<file path="config.mk">
export PLATFORM = ihp-sg13g2
export DESIGN_NAME = primogen_seek
export DESIGN_NICKNAME = d
export VERILOG_FILES = /design/src/rtl/primogen_seek.sv
export SDC_FILE = /design/constraint.sdc
export NUM_CORES = 1
export LEC_CHECK = 0
export ABC_AREA = 1
export BUFFER_PORTS_ARGS = -buffer_cell sg13g2_buf_2
export CAP_MARGIN = 0
export CORE_MARGIN = 22
export CORE_UTILIZATION = 55
export CTS_BUF_LIST = sg13g2_buf_8
export CTS_CLUSTER_DIAMETER = 50
export DETAILED_ROUTE_END_ITERATION = 6
export MAX_ROUTING_LAYER = Metal4
export PLACE_DENSITY = 0.8
export SLEW_MARGIN = 20
export SYNTH_ARGS = -nofsm -noshare
export SYNTH_HDL_FRONTEND = slang
export SYNTH_SLANG_ARGS = --single-unit
</file>
<file path="constraint.sdc">
create_clock -name clk -period 7 [get_ports clk]
set_clock_uncertainty 0.1 [all_clocks]
set_input_delay 0 -clock clk [delete_from_list [all_inputs] [get_ports clk]]
set_output_delay 0 -clock clk [all_outputs]
set_load 0.02 [all_outputs]
</file>
<file path="src/rtl/primogen_seek.sv">
// primogen_seek: steps through primes on go, or seeks to the first prime
// at or above a loaded seed, using trial division with a serial remainder.
module primogen_seek #(
  parameter int WIDTH = 16
) (
  input  logic             clk,
  input  logic             rst,
  input  logic             go,
  input  logic             load,
  input  logic [WIDTH-1:0] seed,
  output logic             ready,
  output logic             error,
  output logic [WIDTH-1:0] res
);

  localparam int CW = WIDTH + 1;
  localparam int PW = 2 * WIDTH + 2;
  localparam int IW = (WIDTH > 2) ? $clog2(WIDTH) : 1;

  typedef enum logic [1:0] {
    IDLE,
    CAND,
    CHECK,
    DIV
  } state_t;

  state_t           state_q, state_d;
  logic [CW-1:0]    c_q, c_d;
  logic [CW-1:0]    div_q, div_d;
  logic [CW-1:0]    r_q, r_d;
  logic [IW-1:0]    idx_q, idx_d;
  logic [WIDTH-1:0] res_q, res_d;
  logic             ready_q, ready_d;
  logic             error_q, error_d;

  logic [WIDTH-1:0] c_lo;
  logic [PW-1:0]    sq;
  logic [CW-1:0]    r_sh;
  logic [CW-1:0]    r_nx;
  logic [CW-1:0]    seed_c;

  assign ready = ready_q;
  assign error = error_q;
  assign res   = res_q;

  // Datapath helpers: divisor square and one shift-subtract remainder step
  always_comb begin
    c_lo   = c_q[WIDTH-1:0];
    sq     = PW'(div_q) * PW'(div_q);
    r_sh   = {r_q[CW-2:0], c_lo[idx_q]};
    r_nx   = (r_sh >= div_q) ? (r_sh - div_q) : r_sh;
    seed_c = (seed < WIDTH'(2)) ? CW'(2) : CW'(seed);
  end

  // Next-state logic: request acceptance, candidate stepping, trial division
  always_comb begin
    state_d = state_q;
    c_d     = c_q;
    div_d   = div_q;
    r_d     = r_q;
    idx_d   = idx_q;
    res_d   = res_q;
    ready_d = ready_q;
    error_d = error_q;
    unique case (state_q)
      IDLE: begin
        if (ready_q && load) begin
          c_d     = seed_c;
          error_d = 1'b0;
          ready_d = 1'b0;
          state_d = CAND;
        end else if (ready_q && go && !error_q) begin
          c_d     = CW'(res_q) + CW'(1);
          ready_d = 1'b0;
          state_d = CAND;
        end
      end
      CAND: begin
        if (c_q[WIDTH]) begin
          error_d = 1'b1;
          ready_d = 1'b1;
          state_d = IDLE;
        end else begin
          div_d   = CW'(2);
          state_d = CHECK;
        end
      end
      CHECK: begin
        if (sq > PW'(c_q)) begin
          res_d   = c_lo;
          ready_d = 1'b1;
          state_d = IDLE;
        end else begin
          r_d     = '0;
          idx_d   = IW'(WIDTH - 1);
          state_d = DIV;
        end
      end
      DIV: begin
        r_d = r_nx;
        if (idx_q == '0) begin
          if (r_nx == '0) begin
            c_d     = c_q + CW'(1);
            state_d = CAND;
          end else begin
            div_d   = div_q + CW'(1);
            state_d = CHECK;
          end
        end else begin
          idx_d = idx_q - IW'(1);
        end
      end
      default: state_d = IDLE;
    endcase
  end

  // State registers with synchronous reset to idle, res=1
  always_ff @(posedge clk) begin
    if (rst) begin
      state_q <= IDLE;
      c_q     <= '0;
      div_q   <= '0;
      r_q     <= '0;
      idx_q   <= '0;
      res_q   <= WIDTH'(1);
      ready_q <= 1'b1;
      error_q <= 1'b0;
    end else begin
      state_q <= state_d;
      c_q     <= c_d;
      div_q   <= div_d;
      r_q     <= r_d;
      idx_q   <= idx_d;
      res_q   <= res_d;
      ready_q <= ready_d;
      error_q <= error_d;
    end
  end

endmodule

</file>
== Word-level counts from Yosys, hierarchy flattened ==
Index checks and enable logic that the tools add are counted.
Cells by class
  add/sub/neg operators: 5
  multipliers: 1
  $lt $le $gt $ge: 4
  eq/ne operators: 13
  mux-type cells: 32
  reductions and logical operators: 20
Operators by type and width (count)
  $mux W17: 8
  $pmux W17 S2: 2
  $add A17 B1 Y17 const B: 2
  $gt A34 B17 Y1: 1
  $mul A17 B17 Y34: 1
  $mux W16: 2
  $pmux W16 S2: 1
  $ne A2 B2 Y1 const B: 9
  $add A16 B1 Y17 const B: 1
  $ge A17 B17 Y1: 1
  $logic_not A17 Y1: 1
  $sub A17 B17 Y17: 1
  $lt A16 B2 Y1 const B: 1
  $mux W2: 6
  $reduce_and A4 Y1: 3
  $mux W4: 2
  $pmux W2 S4: 1
  $pmux W4 S2: 1
  $reduce_bool A2 Y1: 4
  $mux W1: 6
  $reduce_and A2 Y1: 3
  $reduce_and A3 Y1: 2
  $lt A4 B5 Y1 const B: 1
  $bmux W1 S4: 1
  11 further kinds: 14
Word-level totals
  register bits: 74
  input port bits: 20
  output and inout bits: 18
  logic and storage cells: 83

== Depth between registers and ports, before layout ==
Gate-level depths: netlist of the first run.
  depth in word-level cells: 8
  gate-level depth with buffers: 51
  mapped depth without buffers: 48

== Worst setup path before layout of the first run ==
No wires, ideal clock.
  path kind: register to register
  start: register div_q[10]
  end: register r_q[11]
  setup time: 0.126 ns
  data arrival time: 3.287 ns
  data required time: 6.774 ns
  path slack: 3.487 ns
  cell stages (with the launch flop): 42
  path buffers: 7
  clock period less this slack: 3.513 ns
  cell sequence: dfrbpq_1 > buf_16 > nand2_2 > buf_8 > o21ai_1 > buf_2 > xnor2_1 > nand2_1 > nand3_1 > buf_2 > and2_1 > buf_1 > inv_2 > a21oi_2 > xor2_1 > xor2_1 > a21oi_1 > nand2_2 > (+6 left out) > inv_2 > nand3_1 > nand3_1 > nand2_1 > nor2_1 > nand2_2 > nor2_2 > nand2_2 > nor2_2 > nand2_2 > nor2_2 > nand2_1 > nand2_2 > nand2_2 > buf_8 > buf_8 > nand2_1 > a21oi_1
On the way
  cells in the longest elaborated chain, start to end: 4
  elaborated cells on any way between the ends: 8
  those cells by class: add/sub: 1; mul: 1; order compare: 2; eq/ne: 1; mux: 2; reduce/logical: 1
RTL lines
  from (decl): line 29  | logic [CW-1:0] div_q, div_d;
  from (signal assigned): line 131  | div_q <= div_d;
  $mul A17 B17 Y34: line 49  | sq = PW'(div_q) * PW'(div_q);
  $gt A34 B17 Y1: line 89  | if (sq > PW'(c_q)) begin
  $ne A2 B2 Y1 (no line)
  $reduce_and A2 Y1 (no line)
  to (signal assigned): line 132  | r_q <= r_d;
  to (decl): line 30  | logic [CW-1:0] r_q, r_d;
Several ways; a longest one is shown, not always the timed one.
A chain may end at the register's enable or synchronous reset.

== Worst setup path after layout of the first run ==
  start: register div_q[6]
  end: register res_q[12], in the netlist res[12]
On the way
  cells in the longest elaborated chain, start to end: 3
RTL lines
  $mul A17 B17 Y34: line 49
  $gt A34 B17 Y1: line 89
  $reduce_and A2 Y1 (no line)
  to (signal assigned): line 134  | res_q <= res_d;
  to (decl): line 32  | logic [WIDTH-1:0] res_q, res_d;
No other way between the ends.

==> results of run 1 <==
-- critical path: cells and delay by family (launching register included) --
| kind | cells | cell delay [ns] |
|---|---|---|
| AO/OA/AOI/OAI | 4 | 0.52 |
| XOR/XNOR | 3 | 0.62 |
| flip-flops | 1 | 0.20 |
| AND/OR/NAND/NOR | 25 | 2.08 |
| buffers and inverters | 10 | 1.35 |
-- cell families (layout without fill, tap and decap cells) --
| family | after synthesis | in the layout | synth area share |
|---|---|---|---|
| xor+xnor | 246 | 246 | 0.115 |
| flops | 74 | 74 | 0.117 |
| buf+inv | 545 | 569 | 0.144 |
| mux | 1 | 1 | 0.000586 |
| simple gates | 1837 | 1837 | 0.494 |
| other cells | 1 | 74 | 0.000234 |
| compound gates | 409 | 409 | 0.129 |
-- metrics by stage --
step,hold slack [ns],util
CTS,0.00824,0.556
floorplan,0.106,-
finish,0.0254,0.556
detailed placement,0.133,0.548
global route,0.00699,0.556
global placement,0.126,0.548
-- state kept, by name (all words and copies together), names as in the netlist --
register	cells
c_q	17
div_q	17
error	1
idx_q	4
r_q	16
ready	1
res	16
state_q	2
-- where the power goes --
group	internal, mW	switching (mW)
registers	0.681	0.0568
logic	0.314	0.548
clock network	0.179	0.119
total	1.17	0.723
-- cells in the mapped netlist, drive strengths merged --
cell | count | area [um2]
nand2 | 955 | 7600
inv | 425 | 2450
nand3 | 348 | 3160
nor2 | 316 | 2400
a21oi | 263 | 2580
xnor2 | 185 | 2690
buf | 119 | 1980
o21ai | 101 | 916
nand2b | 91 | 880
dfrbpq | 74 | 3630
xor2 | 61 | 885
a22oi | 36 | 391
nor2b | 36 | 334
and2 | 32 | 290
nor3 | 29 | 270
nand4 | 11 | 120
nand3b | 10 | 127
nor4 | 7 | 76.2
a21o | 5 | 63.5
a221oi | 4 | 58.1
and3 | 2 | 25.4
dlygate4sd2 | 1 | 14.5
mux2 | 1 | 18.1
tiehi | 1 | 7.26
-- per-layer routing --
layer   vias up  wire, um
Metal1     9930         -
Metal2     8278     30900
Metal3      619     27900
Metal4        0      4270
Metal5        -         0
-- repair_timing --
action	4_1_cts	5_1_grt
setup endpoints to repair	0	0
hold buffers	1	0
hold endpoints to repair	2	0
-- final timing paths --
check,startpoint,slack (ns),cells past startpoint,endpoint
max,div_q[6],2.01,42,res[12]
min,seed[3],0.03,5,c_q[3]
max reg2reg,div_q[6],2.01,42,res[12]
min reg2reg,r_q[5],0.21,2,r_q[5]
-- layout make-up --
class                   instances  area, um2
clock inverters                 6       32.7
multi-input cells            2493      22900
fillers                      3542      24700
repair buffers                121        954
inverters                     425       2450
tie cells                      74        537
clock buffers                  17        401
flip-flops and latches         74       3630
==> reports/results.txt, run 1 <==
PwrDens: 61.5 nW/um2
cell mode on critical path: nand2_2
DP Area: 30400 um2
Worst-Skew Late Latency: 0.23 ns
Placement Setup Slack: 2.17 ns
post-synthesis sequential area ratio: 0.117
maximum VDD drop: 4.61 mV
commonest non-fill, non-tap cell in the layout: nand2_1
FMAX: 200 MHz
crit share post-route: 0.714
Rows: 62
ANT cells: 0
Design Area, Final: 30900 um2
WS Path Type: reg2reg
synthesized area per cell: 9.94 um2
GR Util Metal4: 0.00458
DIE WIDTH: 281 um
DR iter-0 viols: 985
busiest grt layer: Metal2
WP data required: 7.00 ns
Hold Vio Cnt, Final: 0
synthesis warning total: 1
synthesized cell area: 31000 um2
placed cells: 3186
Arrival @ worst endpoint: 5.00 ns
tapcell count: 0
Post-Layout Cell Count: 3210
status: finished, violations left
CTS HTree Levels: 4
largest fanout on the critical path: 8
Worst slew margin: 0.847
synth unique cells: 37
Crit. End Element: flip-flop
failing checks: max-fanout violations
Hold Path Class: in2reg
Placer Congestion: 0.724
post-DR vias/cell: 5.87
Starting Density: 0.557
CP startpoint kind: flip-flop
Routed Antenna Nets: 0
PortBufs: 37
CTS tree: done
GRT Util Overall: 0.141
total gr overflow: 0
Slowest-stage cell, CP: buf_1
initial antenna violation count: 0
Die ar.: 79100 um2
post-CTS sizing: 0
most frequent cells in the layout: 770 x nand2_1, 390 x inv_1, 348 x nand3_1
unrepaired setup endpoints after global routing: false
Final HPWL DP: 53700 um
share of layout cells above drive strength 1: 0.111
Num CTS Buffers: 17
die height: 281 um
Metal3 GRT Util: 0.166
flops & latches, synth: 74
root buf cell: buf_8
post-CTS setup buffers: 0
DRC Markers: 0
Leakage: 1610 nW
Metal2 Use GR: 0.245
post-route setup TNS: 0 ns
core area: 55600 um2
clock tree buffer depth: 2
Slew Viols, Final: 0
max incr delay on CP: 0.25 ns
Mapped Cells: 3113
WL/cell: 19.7 um
clock-pin slew on the worst setup and hold paths: 0.03 ns
largest net degree at the start of global routing: 17
setup ws final: 2.01 ns
max-cap violations: 0
Final Setup Violations: 0
num ports: 38
max-fanout violation count: 1
first-pass GRT wire length: 102000 um
DRT Wirelength: 63100 um
number of iterations in the first detailed-routing pass: 5
area growth from synthesis to layout: -0.252%
Final min period: 4.99 ns
Nets: 3226
vias in the first global route: 17800
Sink Count: 74
worst slew pin tran: 0.383 ns
Vias: 18800
Tot Pwr: 1.90 mW
Power figures use the tool's default switching activity.
==> run 2: changes to the inputs <==
- clock period: 7 -> 4.9 ns (I/O delays scaled with it)
==> run 2 against run 1 <==
Compared with the run above: the run still ends with max-fanout violations unresolved; clock-buffer cell count did not move; hold slack lost 0.0045 ns; power rose by 44%; maximum frequency is 12% higher; non-clock buffer count grew 19; global-route usage decreased by 0.072 points; combinational power rose by 44%; via count is 0.36% lower; setup slack got worse by 1.5 ns; highest routed layer unchanged.
==> reports/results.txt, run 2 (synthesized netlist as in run 1, its figures left out) <==
status: finished, violations left
failing checks: max-fanout violations
Hold Path Class: in2reg
WL/cell: 19.4 um (-1.2%)
biggest regs: c_q: 17 flops, div_q: 17 flops
commonest non-fill, non-tap cell in the layout: nand2_1
initial antenna violation count: 0 (unchanged)
cell mode on critical path: nand2_2
CTS tree: done
PwrDens: 87.8 nW/um2 (+43%)
DRT Wirelength: 62700 um (-0.60%)
clock tree buffer depth: 2 (unchanged)
Routed Antenna Nets: 0 (unchanged)
FMAX: 225 MHz (+12%)
worst slew pin tran: 0.348 ns (-0.0352 ns)
ANT cells: 0 (unchanged)
Net Sw Power: 1.04 mW (+44%)
die height: 281 um (unchanged)
Post-Layout Cell Count: 3229 (+0.59%)
Flop pwr share: 0.386 (-0.003)
WP data required: 4.91 ns (-2.09 ns)
CTS HTree Levels: 4 (unchanged)
clock-pin slew on the worst setup and hold paths: 0.03 ns (about the same)
Placer Congestion: 0.687 (-5.2%)
max incr delay on CP: 0.31 ns (+0.06 ns)
area growth from synthesis to layout: 0.334%
Num CTS Buffers: 17 (unchanged)
share of layout cells above drive strength 1: 0.115 (+0.00368)
Slowest-stage cell, CP: dfrbpq_1
max-cap violations: 0 (unchanged)
Fillers: 3505 (-1.0%)
Worst slew margin: 0.861 (+0.0140)
Register Area: 3630 um2 (+0.10%)
WS Path Type: reg2reg
crit path capture: ready
core area: 55600 um2 (unchanged)
post-DR vias/cell: 5.81 (-0.94%)
multi-input logic area: 22900 um2 (about the same)
Comb power frac: 0.456 (+0.002)
vias in the first global route: 17700 (-0.50%)
Die ar.: 79100 um2 (unchanged)
Nets: 3245 (+0.59%)
Tot Pwr: 2.73 mW (+44%)
CP startpoint kind: flip-flop
Crit. Startpoint: div_q[3]
Critical R2R Capture: ready
Crit. End Element: flip-flop
max-fanout violation count: 1 (unchanged)
Internal: 1.68 mW (+43%)
r2r startpoint: div_q[3]
placed cells: 3198 (+0.38%)
total gr overflow: 0 (unchanged)
maximum VDD drop: 5.99 mV (+30%)
Sw Ratio: 0.382 (+0.00106)
unrepaired setup endpoints after global routing: false
Final HPWL DP: 53500 um (-0.40%)
Worst-Skew Late Latency: 0.23 ns (about the same)
DR iter-0 viols: 1087 (+10%)
Arrival @ worst endpoint: 4.45 ns (-0.55 ns)
Leakage: 1610 nW (about the same)
DIE WIDTH: 281 um (unchanged)
Vias: 18800 (-0.36%)
Hold Vio Cnt, Final: 0 (unchanged)
largest net degree at the start of global routing: 17 (unchanged)
Slew Viols, Final: 0 (unchanged)
PortBufs: 37 (unchanged)
Sink Count: 74 (unchanged)
Starting Density: 0.557 (unchanged)
Final Setup Violations: 0 (unchanged)
clock share of power: 0.157 (about the same)
root buf cell: buf_8
tapcell count: 0 (unchanged)
reg2reg setup slack: 0.46 ns (-1.55 ns)
Rows: 62 (unchanged)
num ports: 38 (unchanged)
DRC Markers: 0 (unchanged)
number of iterations in the first detailed-routing pass: 5 (unchanged)
first-pass GRT wire length: 101000 um (-0.37%)
Final min period: 4.44 ns (-0.555 ns)
R2R cell count: 41 (-2.4%)
largest fanout on the critical path: 8 (unchanged)
most frequent cells in the layout: 770 x nand2_1, 390 x inv_1, 348 x nand3_1
crit share post-route: 0.906 (+0.193)
post-route setup TNS: 0 ns (unchanged)
GRT Util Overall: 0.140 (-0.000725)
Final Util: 0.559 (+0.00326)
## run 2: worst min-delay path by stage
stage / slack [ns] / end / start / depth (start not counted)
after floorplan: 0.11 / error / error / 0
after global placement: 0.14 / ready / rst / 3
after detailed placement: 0.14 / div_q[15] / rst / 4
after CTS: 0.005 / c_q[5] / seed[5] / 5
after global routing: 0.03 / c_q[14] / seed[14] / 5
final: 0.02 / c_q[5] / seed[5] / 5
## run 2: repair_timing
item	CTS	global route
setup endpoints to repair	0	12
hold buffers	2	0
setup buffers	0	6
gates resized for setup	0	6
hold endpoints to repair	12	0
## run 2: power groups by stage
stage | clock, mW | combinational [mW] | sequential [mW]
after CTS | 0.433 | 1.23 | 1.05
after global routing | 0.457 | 1.39 | 1.07
after global placement | 0 | 1.21 | 1.06
final | 0.430 | 1.24 | 1.05
after floorplan | 0 | 1.05 | 1.02
after detailed placement | 0 | 1.22 | 1.06
## run 2: through the flow
stage | hold WS [ns] | setup WS [ns] | area (um2)
6_report | 0.0209 | 0.460 | 31100
5_1_grt | 0.0276 | 0.00631 | 31100
4_1_cts | 0.00478 | 0.507 | 31000
3_5_place_dp | 0.142 | 0.526 | 30500
3_3_place_gp | 0.142 | 0.603 | 30500
2_1_floorplan | 0.106 | 1.39 | 31500
## run 2: area by class of cell
cell class	instances	area share
inverter	425	0.0790
clock buffer	17	0.0129
tie	74	0.0173
clock inverter	6	0.00105
sequential	74	0.117
timing repair buffer	140	0.0363
multi-input combinational	2493	0.737
## run 2: worst max-delay path: cells and delay by family (launching register included)
kind	cells	cell delay [ns]
buffers and inverters	6	0.76
XOR/XNOR	3	0.48
AND/OR/NAND/NOR	29	2.27
flip-flops	1	0.31
AO/OA/AOI/OAI	3	0.40
## run 2: routing by layer
layer | GRT usage | routed length [um]
Metal5 | - | 0
Metal4 | 0.00243 | 4180
Metal3 | 0.163 | 27500
Metal2 | 0.249 | 31000
